$ cat src/rtl/trivium_decryptor_if.sv
// Byte-stream and control bundle for the Trivium decryptor.
// The decryptor takes the slave modport. The driving side takes the master modport.
interface trivium_decryptor_if;
    logic        start;
    logic [79:0] key;
    logic [79:0] iv;
    logic        ready;
    logic        in_valid;
    logic        in_ready;
    logic [7:0]  in_data;
    logic        out_valid;
    logic        out_ready;
    logic [7:0]  out_data;

    modport slave (
        input  start, key, iv, in_valid, in_data, out_ready,
        output ready, in_ready, out_valid, out_data
    );

    modport master (
        output start, key, iv, in_valid, in_data, out_ready,
        input  ready, in_ready, out_valid, out_data
    );
endinterface

$ cat src/rtl/trivium_decryptor.sv
// Trivium stream decryptor: load key/IV, run WARMUP discarded updates, then XOR
// 8 keystream bits (z0 into the LSB) into each accepted ciphertext byte.
module trivium_decryptor #(
    parameter int WARMUP = 1152
) (
    input  logic                 clk,
    input  logic                 rst,
    trivium_decryptor_if.slave   bus
);
    localparam int CW = $clog2(WARMUP + 1);

    typedef enum logic [2:0] {IDLE, WARM, READY, SHIFT, OUT} state_e;

    state_e         state_q, state_d;
    logic [CW-1:0]  cnt_q, cnt_d;
    logic [2:0]     bit_q, bit_d;
    logic [287:0]   s_q, s_d;
    logic [7:0]     byte_q, byte_d;
    logic [7:0]     out_data_q, out_data_d;
    logic           out_valid_q, out_valid_d;
    logic           ready_q, ready_d;

    logic           t1, t2, t3, z;
    logic [287:0]   s_upd;
    logic [287:0]   s_load;
    logic [7:0]     byte_x;

    // Bit i-1 of s_q holds s_i.
    always_comb begin
        t1 = s_q[65]  ^ s_q[92];
        t2 = s_q[161] ^ s_q[176];
        t3 = s_q[242] ^ s_q[287];
        z  = t1 ^ t2 ^ t3;
        t1 = t1 ^ (s_q[90]  & s_q[91])  ^ s_q[170];
        t2 = t2 ^ (s_q[174] & s_q[175]) ^ s_q[263];
        t3 = t3 ^ (s_q[285] & s_q[286]) ^ s_q[68];
        s_upd  = {s_q[286:177], t2, s_q[175:93], t1, s_q[91:0], t3};
        s_load = {3'b111, 112'b0, bus.iv, 13'b0, bus.key};
        byte_x = byte_q;
        byte_x[bit_q] = byte_q[bit_q] ^ z;
    end

    // NOTE: every _d gets its hold value first so no path leaves a latch.
    always_comb begin
        state_d     = state_q;
        cnt_d       = cnt_q;
        bit_d       = bit_q;
        s_d         = s_q;
        byte_d      = byte_q;
        out_data_d  = out_data_q;
        out_valid_d = out_valid_q;
        ready_d     = ready_q;

        if (bus.start) begin
            // Restart wins over any handshake and discards an in-flight byte.
            state_d     = WARM;
            s_d         = s_load;
            cnt_d       = '0;
            bit_d       = '0;
            ready_d     = 1'b0;
            out_valid_d = 1'b0;
        end else begin
            unique case (state_q)
                IDLE: ;
                WARM: begin
                    if (cnt_q == CW'(WARMUP)) begin
                        state_d = READY;
                        ready_d = 1'b1;
                        cnt_d   = '0;
                    end else begin
                        s_d   = s_upd;
                        cnt_d = cnt_q + 1'b1;
                    end
                end
                READY: begin
                    if (bus.in_valid) begin
                        byte_d  = bus.in_data;
                        bit_d   = '0;
                        state_d = SHIFT;
                    end
                end
                SHIFT: begin
                    s_d    = s_upd;
                    byte_d = byte_x;
                    bit_d  = bit_q + 1'b1;
                    if (bit_q == 3'd7) begin
                        state_d     = OUT;
                        out_valid_d = 1'b1;
                        out_data_d  = byte_x;
                    end
                end
                OUT: begin
                    if (bus.out_ready) begin
                        state_d     = READY;
                        out_valid_d = 1'b0;
                    end
                end
                default: state_d = IDLE;
            endcase
        end
    end

    // NOTE: non-blocking assignments keep every flop sampling pre-edge values.
    always_ff @(posedge clk or negedge rst) begin
        if (!rst) begin
            state_q     <= IDLE;
            cnt_q       <= '0;
            bit_q       <= '0;
            s_q         <= '0;
            byte_q      <= '0;
            out_data_q  <= '0;
            out_valid_q <= 1'b0;
            ready_q     <= 1'b0;
        end else begin
            state_q     <= state_d;
            cnt_q       <= cnt_d;
            bit_q       <= bit_d;
            s_q         <= s_d;
            byte_q      <= byte_d;
            out_data_q  <= out_data_d;
            out_valid_q <= out_valid_d;
            ready_q     <= ready_d;
        end
    end

    assign bus.ready     = ready_q;
    assign bus.in_ready  = (state_q == READY) && !bus.start;
    assign bus.out_valid = out_valid_q;
    assign bus.out_data  = out_data_q;
endmodule

$ cat src/flat_wrapper.sv
// flat-port wrapper written by rule: the top's interface ports become plain ports
module trivium_decryptor_flat 
#(
    parameter int WARMUP = 1152
)
  (clk, rst, bus_start, bus_key, bus_iv, bus_in_valid, bus_in_data, bus_out_ready, bus_ready, bus_in_ready, bus_out_valid, bus_out_data);
  trivium_decryptor_if bus_i ();
  input  logic clk;
  input  logic rst;
  input wire logic [$bits(bus_i.start)-1:0] bus_start;
  input wire logic [$bits(bus_i.key)-1:0] bus_key;
  input wire logic [$bits(bus_i.iv)-1:0] bus_iv;
  input wire logic [$bits(bus_i.in_valid)-1:0] bus_in_valid;
  input wire logic [$bits(bus_i.in_data)-1:0] bus_in_data;
  input wire logic [$bits(bus_i.out_ready)-1:0] bus_out_ready;
  output wire logic [$bits(bus_i.ready)-1:0] bus_ready;
  output wire logic [$bits(bus_i.in_ready)-1:0] bus_in_ready;
  output wire logic [$bits(bus_i.out_valid)-1:0] bus_out_valid;
  output wire logic [$bits(bus_i.out_data)-1:0] bus_out_data;
  assign bus_i.start = bus_start;
  assign bus_i.key = bus_key;
  assign bus_i.iv = bus_iv;
  assign bus_i.in_valid = bus_in_valid;
  assign bus_i.in_data = bus_in_data;
  assign bus_i.out_ready = bus_out_ready;
  assign bus_ready = bus_i.ready;
  assign bus_in_ready = bus_i.in_ready;
  assign bus_out_valid = bus_i.out_valid;
  assign bus_out_data = bus_i.out_data;
  trivium_decryptor #(.WARMUP(WARMUP)) u_core (.clk(clk), .rst(rst), .bus(bus_i));
endmodule
$ cat config.mk
export PLATFORM = asap7
export DESIGN_NAME = trivium_decryptor_flat
export DESIGN_NICKNAME = d
export VERILOG_FILES = /design/src/rtl/trivium_decryptor_if.sv /design/src/rtl/trivium_decryptor.sv /design/src/flat_wrapper.sv
export SDC_FILE = /design/constraint.sdc
export NUM_CORES = 1
export LEC_CHECK = 0
export BUFFER_PORTS_ARGS = -buffer_cell BUFx2_ASAP7_75t_R
export CORE_ASPECT_RATIO = 1.2
export CORE_UTILIZATION = 25
export CORNER = BC
export DETAILED_ROUTE_END_ITERATION = 8
export MAX_ROUTING_LAYER = M5
export PLACE_DENSITY = 0.43
export SLEW_MARGIN = 10
export SYNTH_ARGS = -nofsm -noshare
export SYNTH_HDL_FRONTEND = slang
export SYNTH_SLANG_ARGS = --single-unit
$ cat constraint.sdc
# times in ps, capacitances in fF
create_clock -name clk -period 520 [get_ports clk]
set_input_delay 52 -clock clk [delete_from_list [all_inputs] [get_ports clk]]
set_output_delay 52 -clock clk [all_outputs]
set_load 1 [all_outputs]
==> results.py, run 1 <==
metrics = {
    "yosys": {
        "syn_inst": 1261,
        "ys_ff_latch": 323,
        "synthDistinctLibCells": 35,
        "synth_area_um2": 222,
        "synth_area_per_cell_um2": 0.176,
        "yosysSeqAreaShare_pct": 55.2,
        "yosysWarnings": 1,
    },
    "sta": {
        "finalSetupViolations": 0,
        "max_slew_margin_pct": 29.6,
        "worstMarginPinSlew_ps": 225,
        "finalCritPeriodShare_pct": 68.2,
        "fin_skew_ps": 11.8,
        "maxSlewViolCount": 0,
        "setup_ws_ps": 165,
        "rsz0062_at_grt": "false",
        "fmaxAchievable_mhz": 2820,
        "hold_viol_final": 0,
        "period_needed_ps": 355,
        "fin_tns_setup_ps": 0,
    },
    "global_route": {
        "use_m4_pct": 0.985,
        "gr-usage-m3_pct": 11.7,
        "grt_util_m2_pct": 13.4,
        "grt_max_degree": 146,
        "grt_pass1_vias": 14955,
        "grt_overflow": 0,
        "grt_use_total_pct": 7.46,
        "top_usage_layer": "M2",
        "grt_pass1_wl_um": 7760,
    },
    "placement": {
        "gp_congestion": 0.567,
        "dp_slack_ps": 194,
        "port_buffers": 183,
        "hpwl_um": 3090,
    },
    "clocking": {
        "clock_tree.htree_level_count": 1,
        "cts_tree": "done",
        "clkTransAtPathRegs_ps": 16,
        "ctsResizeCount": 0,
        "max-clock-path-buffers": 3,
        "cts_buffers": 20,
        "cts_root_buf": "BUFx8",
        "clk_latency_ps": 74,
        "cts.sinks": 323,
    },
    "drt": {
        "drc": 0,
        "drtPass1Iterations": 4,
        "vias": 15197,
        "drt-initial-drc-count": 384,
        "routedWlPerCell_um": 2.15,
        "routed_wl_um": 4860,
        "drt-vias-per-instance": 6.72,
        "ant_nets": 0,
    },
    "die": {
        "die_x_um": 29.2,
        "ioPinCount": 184,
        "num_rows": 120,
        "die-area_um2": 1010,
        "coreArea_um2": 878,
        "die_height_um": 34.6,
        "initial_utilization_pct": 25.2,
    },
    "cells_and_area": {
        "antennaDiodeCount": 0,
        "layout_common_cells": "BUFx2 (439), DFFASRHQNx1 (323), TIEHIx1 (323)",
        "drive_gt1_share_pct": 32.8,
        "syn_to_final_growth_pct": 24.2,
        "final_core_util_pct": 31.3,
        "mostFrequentLayoutCell": "BUFx2",
        "final_nets": 2123,
    },
    "critical_path": {
        "criticalPathCategory": "flip-flop to flip-flop",
        "startpoint": "u_core.state_q[0]",
        "r2r-start": "u_core.state_q[0]",
        "cpPeakStageDelay_ps": 60,
        "endpoint_kind": "flip-flop",
        "critPathSlowestCell": "DFFASRHQNx1",
        "cp_max_fo": 70,
        "required_ps": 579,
        "cp.arrival_ps": 414,
        "path_cells": "INVx2, AND3x1, AND3x2, OR2x4, BUFx3, AOI21x1, AO21x2",
        "reg2reg_depth": 7,
        "startpoint_type": "flip-flop",
    },
    "power": {
        "ir_drop_mv": 5.47,
        "p_leak_uw": 0.107,
        "power_density_nw_per_um2": 11200,
    },
    "job": {
        "drv_cap": 0,
    },
    "outcome": {
        "status": "completed",
    },
    "worst_hold_path": {
        "min_path_type": "primary input to asynchronous set/reset pin",
    },
}
==> report_power, final <==
| group | internal [uW] | switching [uW] |
|---|---|---|
| Clock | 378 | 360 |
| Combinational | 513 | 695 |
| Sequential | 967 | 165 |
==> state kept, by name, indices dropped and copies added, names as in the netlist <==
register and count:
u_core.bus.out_valid 1, u_core.state_q 3, u_core.bus.out_data 8, u_core.cnt_q 11
u_core.bus.ready 1, u_core.s_q 288, u_core.bit_q 3, u_core.byte_q 8
==> cell usage after synthesis <==
cell type / instances / area (um^2)
AND2x2: 8 / 0.700
AND3x1: 18 / 1.57
AND3x2: 1 / 0.102
AND4x1: 6 / 0.612
AND5x1: 2 / 0.233
AO21x1: 245 / 21.4
AO21x2: 89 / 9.08
AO22x1: 2 / 0.262
AO32x1: 2 / 0.233
AOI21x1: 168 / 19.6
AOI22x1: 3 / 0.437
BUFx12f: 17 / 4.46
BUFx2: 67 / 4.88
BUFx3: 25 / 2.19
BUFx6f: 4 / 0.583
DFFASRHQNx1: 323 / 122
INVx1: 31 / 1.36
INVx2: 3 / 0.175
NAND2x1: 18 / 1.57
NAND3x1: 1 / 0.160
NOR2x1: 11 / 0.962
NOR3x1: 2 / 0.321
OA211x2: 9 / 1.05
OA21x2: 15 / 1.53
OA31x2: 1 / 0.219
OAI21x1: 9 / 1.05
OAI22x1: 125 / 18.2
OR2x2: 7 / 0.612
OR3x1: 20 / 1.75
OR3x2: 1 / 0.102
OR4x1: 8 / 0.816
OR5x1: 3 / 0.350
TIEHIx1: 1 / 0.0437
XNOR2x2: 15 / 2.41
XOR2x2: 1 / 0.160
==> kinds of logic (layout without fill, tap and decap cells) <==
kind of cell | count (synthesis) | after routing | synth area share [%]
other | 1 | 323 | 0.0197
AOI/OAI and AO/OA | 668 | 668 | 33.0
and+or+nand+nor | 106 | 106 | 4.45
buffers and inverters | 147 | 526 | 6.16
xor gates and xnor gates | 16 | 16 | 1.16
DFF | 323 | 323 | 55.2
==> worst max-delay path: cells and delay by family (launching register included) <==
family,cells,cell delay [ps]
and+or+nand+nor,3,112
buffers and inverters,2,75
DFF,1,60
AOI/OAI and AO/OA,2,30
==> per-layer routing <==
metal,up-vias,share of wire [%],routed length (um)
M5,0,5.2,251
M2,8943,41,1990
M3,515,49,2360
M7,-,0,0
M6,0,0,0
M1,5598,-,-
M4,141,5.2,254
==> path summary, 6_finish.rpt <==
path | to | slack, ps
max | u_core.s_q[135] | 165
min | u_core.byte_q[2] | 5
max reg2reg | u_core.s_q[135] | 165
min reg2reg | u_core.s_q[82] | 33
max in group asynchronous | u_core.s_q[109] | 392
min in group clk | u_core.s_q[111] | 6
==> through the flow <==
step	instances	power, uW	cell area [um^2]	hold WS, ps
2_1_floorplan	1583	2300	236	35.1
3_3_place_gp	1974	2320	248	39.4
3_5_place_dp	1974	2320	248	39.7
4_1_cts	2262	3110	275	0.0291
5_1_grt	2263	3210	275	1.66
6_report	2263	3080	275	5.02
==> cell type report <==
type / instances / area (um^2)
fillers: 4071 / 603
flip-flops and latches: 323 / 122
multi-input cells: 790 / 85.7
repair buffers: 458 / 34.7
tie cells: 323 / 14.1
well taps: 301 / 8.78
clock buffers: 26 / 6.82
inverters: 34 / 1.53
clock inverters: 8 / 1.22
==> timing repair <==
item,4_1_cts,5_1_grt
hold buffers,254,0
hold endpoints to repair,192,0
setup buffers,0,0
(Power assumes the default switching activity.)
==> run 2: changes to the inputs <==
==> constraint.sdc (replaced) <==
# times in ps, capacitances in fF
create_clock -name clk -period 370 [get_ports clk]
set_input_delay 37 -clock clk [delete_from_list [all_inputs] [get_ports clk]]
set_output_delay 37 -clock clk [all_outputs]
set_load 1 [all_outputs]
==> results.py, run 2 (synthesis gave the netlist of run 1 again) <==
metrics = {
    "cells_and_area": {
        "postLayoutCellArea_um2": 291,
        "syn_to_final_growth_pct": 31.4,
        "reg.largest.list": "u_core.s_q (288), u_core.cnt_q (11)",
        "seq_area_um2": 122,
        "largest_register_ffs": 288,
        "instances_no_fill": 2481,
        "antennaDiodeCount": 0,
        "final_nets": 2340,
        "top_register": "u_core.s_q",
        "layout_common_cells": "BUFx2 (641), DFFASRHQNx1 (323), TIEHIx1 (323)",
        "multi_input_area_um2": 85.7,
        "drive_gt1_share_pct": 39.5,
        "mostFrequentLayoutCell": "BUFx2",
        "nFillCells": 4146,
    },
    "sta": {
        "period_needed_ps": 373,
        "max_slew_margin_pct": -3.90,
        "setup_ws_ps": -3.37,
        "fmaxAchievable_mhz": 2680,
        "hold_slack_ps": 4.62,
        "rsz0062_at_grt": "false",
        "fin_tns_setup_ps": -16.1,
        "maxSlewViolCount": 20,
        "finalCritPeriodShare_pct": 101,
        "worstMarginPinSlew_ps": 332,
        "hold_viol_final": 0,
        "fin_skew_ps": 7.20,
        "finalSetupViolations": 8,
    },
    "drt": {
        "ant_nets": 0,
        "routed_wl_um": 5010,
        "routedWlPerCell_um": 2.02,
        "vias": 16080,
        "drc": 0,
        "drt-vias-per-instance": 6.48,
        "drt-initial-drc-count": 404,
        "drtPass1Iterations": 4,
    },
    "die": {
        "die_height_um": 34.6,
        "ioPinCount": 184,
        "die-area_um2": 1010,
        "die_x_um": 29.2,
        "coreArea_um2": 878,
        "num_rows": 120,
        "initial_utilization_pct": 25.2,
    },
    "clocking": {
        "clock_tree.htree_level_count": 1,
        "clkTransAtPathRegs_ps": 14,
        "ctsResizeCount": 0,
        "cts.sinks": 323,
        "clk_latency_ps": 70,
        "cts_root_buf": "BUFx8",
        "cts_buffers": 20,
        "cts_tree": "done",
        "max-clock-path-buffers": 3,
    },
    "critical_path": {
        "required_ps": 422,
        "endpoint_kind": "flip-flop",
        "cpPeakStageDelay_ps": 64,
        "cp_max_fo": 119,
        "path_cells": "INVx2, OR3x2, OA31x2, BUFx6f, AO21x1, AOI21x1, AO21x2, BUFx2",
        "crit_family": "compound AO/OA/AOI/OAI gates",
        "path_buf_inv": 3,
        "cp.arrival_ps": 425,
        "criticalPathCategory": "flip-flop to flip-flop",
        "startpoint_type": "flip-flop",
        "critPathSlowestCell": "DFFASRHQNx1",
    },
    "placement": {
        "place_inst": 1987,
        "gp_congestion": 0.557,
        "hpwl_um": 3150,
        "dp_slack_ps": 83.9,
        "dpl_cell_area_um2": 250,
        "port_buffers": 183,
    },
    "global_route": {
        "grt_max_degree": 120,
        "grt_overflow": 0,
        "grt_pass1_wl_um": 7910,
        "grt_use_total_pct": 7.60,
        "grt_pass1_vias": 15464,
    },
    "power": {
        "power_density_nw_per_um2": 15800,
        "p_leak_uw": 0.117,
        "ir_drop_mv": 6.87,
    },
    "outcome": {
        "violations": "max-slew violations, negative setup slack",
        "status": "finished with violations",
    },
    "job": {
        "drv_cap": 0,
    },
    "worst_hold_path": {
        "min_path_type": "primary input to flip-flop",
    },
}
-- run 2: cell count changes in the layout (fill, tap and decap cells not counted), sizes merged --
cell | before | now
BUF | 484 | 703
INV | 40 | 41
CKINVDC | 2 | 0
-- run 2: repair_timing --
| action | in CTS | in global routing |
|---|---|---|
| hold endpoints to repair | 198 | 34 |
| endpoints found under the setup margin | 0 | 0 |
| setup buffers | 0 | 0 |
| hold buffers | 405 | 54 |
-- run 2: final timing paths --
path / slack, ps / endpoint / depth (start not counted) / from
worst max-delay path: -3 / u_core.s_q[121] / 8 / u_core.state_q[2]
worst min-delay path: 5 / u_core.bus.out_valid / 3 / bus_start
worst max register to register: -3 / u_core.s_q[121] / 8 / u_core.state_q[2]
worst min register to register: 35 / u_core.s_q[178] / 1 / u_core.s_q[177]
max in group asynchronous: 278 / u_core.s_q[125] / 4 / rst
min in group asynchronous: 13 / u_core.s_q[287] / 4 / rst
-- run 2: stage by stage --
step,utilization (%),total power [uW]
after floorplan,-,3240
after global placement,28.4,3280
after detailed placement,28.4,3290
after CTS,32.7,4620
after global routing,33.2,4790
final,33.2,4610
-- run 2: cell type report --
class / count / share of cell area [%]
clock inverters: 7 / 0.205
multi-input cells: 790 / 29.4
repair buffers: 675 / 17.4
flip-flops and latches: 323 / 42.0
inverters: 34 / 0.525
clock buffers: 28 / 2.63
well taps: 301 / 3.01
tie cells: 323 / 4.85
-- run 2: where the power goes --
part / leakage (uW) / total, uW / switching [uW] / internal, uW
combinational: 0.0738 / 1930 / 1030 / 893
clock: 0.00803 / 1090 / 494 / 592
sequential: 0.0355 / 1590 / 233 / 1360
-- run 2: per-layer routing --
layer / up-vias / global-route usage, % / wire length, um
M1: 6033 / - / -
M2: 9365 / 14.0 / 2090
M3: 531 / 11.9 / 2480
M4: 151 / 0.955 / 210
M5: 0 / 1.61 / 220
M6: 0 / - / 0
M7: - / - / 0
-- run 2: worst reg2reg max path, delay by kind of cell (launching register included) --
family	cells	stage delay, ps
buf+inv	3	55
compound gates	4	201
simple gates	1	35
flops	1	64
==> run 3: changes to the inputs <==
--- a/config.mk
+++ b/config.mk
@@ -12,6 +12,7 @@
 export DETAILED_ROUTE_END_ITERATION = 8
 export MAX_ROUTING_LAYER = M5
 export PLACE_DENSITY = 0.43
+export REMOVE_ABC_BUFFERS = 1
 export SLEW_MARGIN = 10
 export SYNTH_ARGS = -nofsm -noshare
 export SYNTH_HDL_FRONTEND = slang
==> results.py, run 3 (synthesis gave the netlist of run 1 again) <==
metrics = {
    "drt": {
        "routedWlPerCell_um": 2.02,
        "drc": 0,
        "drt-initial-drc-count": 382,
        "wl_m2_um": 2030,
        "ant_nets": 0,
        "drt-vias-per-instance": 6.46,
        "drtPass1Iterations": 4,
        "routed_wl_um": 5020,
        "route.m3.wl_um": 2540,
        "vias": 16066,
        "m4_length_um": 239,
    },
    "critical_path": {
        "path_buf_inv": 3,
        "endpoint_kind": "flip-flop",
        "required_ps": 422,
        "crit_family": "compound AO/OA/AOI/OAI gates",
        "cp.arrival_ps": 376,
        "startpoint_type": "flip-flop",
        "path_cells": "INVx2, OR3x2, OA31x2, BUFx6f, AO21x1, AOI21x1, AO21x2, BUFx2",
        "cpPeakStageDelay_ps": 64,
        "cp_max_fo": 77,
        "critPathSlowestCell": "DFFASRHQNx1",
        "criticalPathCategory": "flip-flop to flip-flop",
    },
    "cells_and_area": {
        "top_register": "u_core.s_q",
        "largest_register_ffs": 288,
        "drive_gt1_share_pct": 39.7,
        "reg.largest.list": "u_core.s_q (288), u_core.cnt_q (11)",
        "layout_common_cells": "BUFx2 (635), DFFASRHQNx1 (323), TIEHIx1 (323)",
        "final_nets": 2345,
        "instances_no_fill": 2487,
        "syn_to_final_growth_pct": 32.1,
        "mostFrequentLayoutCell": "BUFx2",
        "antennaDiodeCount": 0,
    },
    "sta": {
        "finalSetupViolations": 0,
        "maxSlewViolCount": 0,
        "hold_viol_final": 0,
        "hold_slack_ps": 2.85,
        "worstMarginPinSlew_ps": 222,
        "fmaxAchievable_mhz": 3090,
        "period_needed_ps": 324,
        "max_slew_margin_pct": 30.7,
        "rsz0062_at_grt": "false",
        "fin_skew_ps": 7.04,
        "finalCritPeriodShare_pct": 87.6,
    },
    "die": {
        "coreArea_um2": 878,
        "ioPinCount": 184,
        "die_x_um": 29.2,
        "die-area_um2": 1010,
        "initial_utilization_pct": 25.2,
        "num_rows": 120,
        "die_height_um": 34.6,
    },
    "clocking": {
        "clk_latency_ps": 70,
        "max-clock-path-buffers": 3,
        "cts.sinks": 323,
        "cts_tree": "done",
        "cts_hold_buf": 408,
        "ctsResizeCount": 0,
        "cts_root_buf": "BUFx8",
        "cts_setup_buffers": 0,
        "cts_buffers": 20,
        "clkTransAtPathRegs_ps": 16,
        "clock_tree.htree_level_count": 1,
    },
    "global_route": {
        "grt_pass1_vias": 15462,
        "gr-usage-m3_pct": 12.4,
        "top_usage_layer": "M2",
        "grt_pass1_wl_um": 8000,
        "use_m4_pct": 0.962,
        "grt_use_total_pct": 7.63,
        "grt_util_m2_pct": 13.6,
        "grt_max_degree": 104,
        "grt_overflow": 0,
    },
    "outcome": {
        "status": "completed",
    },
    "power": {
        "ir_drop_mv": 8.39,
        "power_density_nw_per_um2": 15700,
        "p_leak_uw": 0.118,
    },
    "job": {
        "drv_cap": 0,
    },
    "placement": {
        "gp_congestion": 0.566,
        "place_inst": 1997,
        "hpwl_um": 3250,
        "port_buffers": 183,
    },
    "worst_hold_path": {
        "min_path_type": "primary input to flip-flop",
    },
}
run 3: changes by cell type in the layout (fill, tap and decap cells not counted):
cell	previous run	this run
CKINVDCx5p33	0	2
BUFx16f	18	19
BUFx2	641	635
BUFx6f	14	15
BUFx12	4	3
INVx4	2	1
INVx3	3	2
INVx5	2	3
CKINVDCx8	0	1
BUFx3	20	29
run 3: metal layers:
metal | up-vias | share of wire (%)
M2 | 9347 | 40
M3 | 529 | 51
M7 | - | 0
M4 | 146 | 4.8
M5 | 0 | 4.0
M1 | 6044 | -
M6 | 0 | 0
run 3: stage by stage:
| step | utilization, % | setup TNS [ps] | cell area (um^2) | power [uW] | worst slack, ps |
|---|---|---|---|---|---|
| 2_1_floorplan | - | -32474 | 224 | 2830 | -240 |
| 3_3_place_gp | 28.5 | 0 | 251 | 3290 | 74.2 |
| 3_5_place_dp | 28.5 | 0 | 251 | 3300 | 73.2 |
| 4_1_cts | 32.9 | 0 | 289 | 4630 | 66.0 |
| 5_1_grt | 33.3 | 0 | 293 | 4790 | 44.4 |
| 6_report | 33.3 | 0 | 293 | 4600 | 46.1 |
run 3: worst min-delay path, stage by stage:
cell and delay [ps]:
BUFx2 11, BUFx2 12, BUFx2 12, AO21x1 14
run 3: path summary, 6_finish.rpt:
check | from | to | slack, ps | cells past startpoint
max in group asynchronous | rst | u_core.s_q[203] | 219 | 7
min in group asynchronous | rst | u_core.s_q[113] | 13 | 5
max reg2reg | u_core.state_q[2] | u_core.s_q[150] | 46 | 8
min | bus_key[22] | u_core.s_q[22] | 3 | 4
min reg2reg | u_core.s_q[178] | u_core.s_q[179] | 36 | 1
max | u_core.state_q[2] | u_core.s_q[150] | 46 | 8
run 3: power by group:
group          switching (uW)  internal, uW
combinational            1040           875
sequential                231          1360
clock                     509           582
run 3: cell type report:
type                    instances  area, um^2
fillers                      4145         585
flip-flops and latches        323         122
multi-input cells             790        85.7
repair buffers                680        51.4
tie cells                     323        14.1
well taps                     301        8.78
clock buffers                  27        7.42
inverters                      34        1.53
clock inverters                 9        1.50
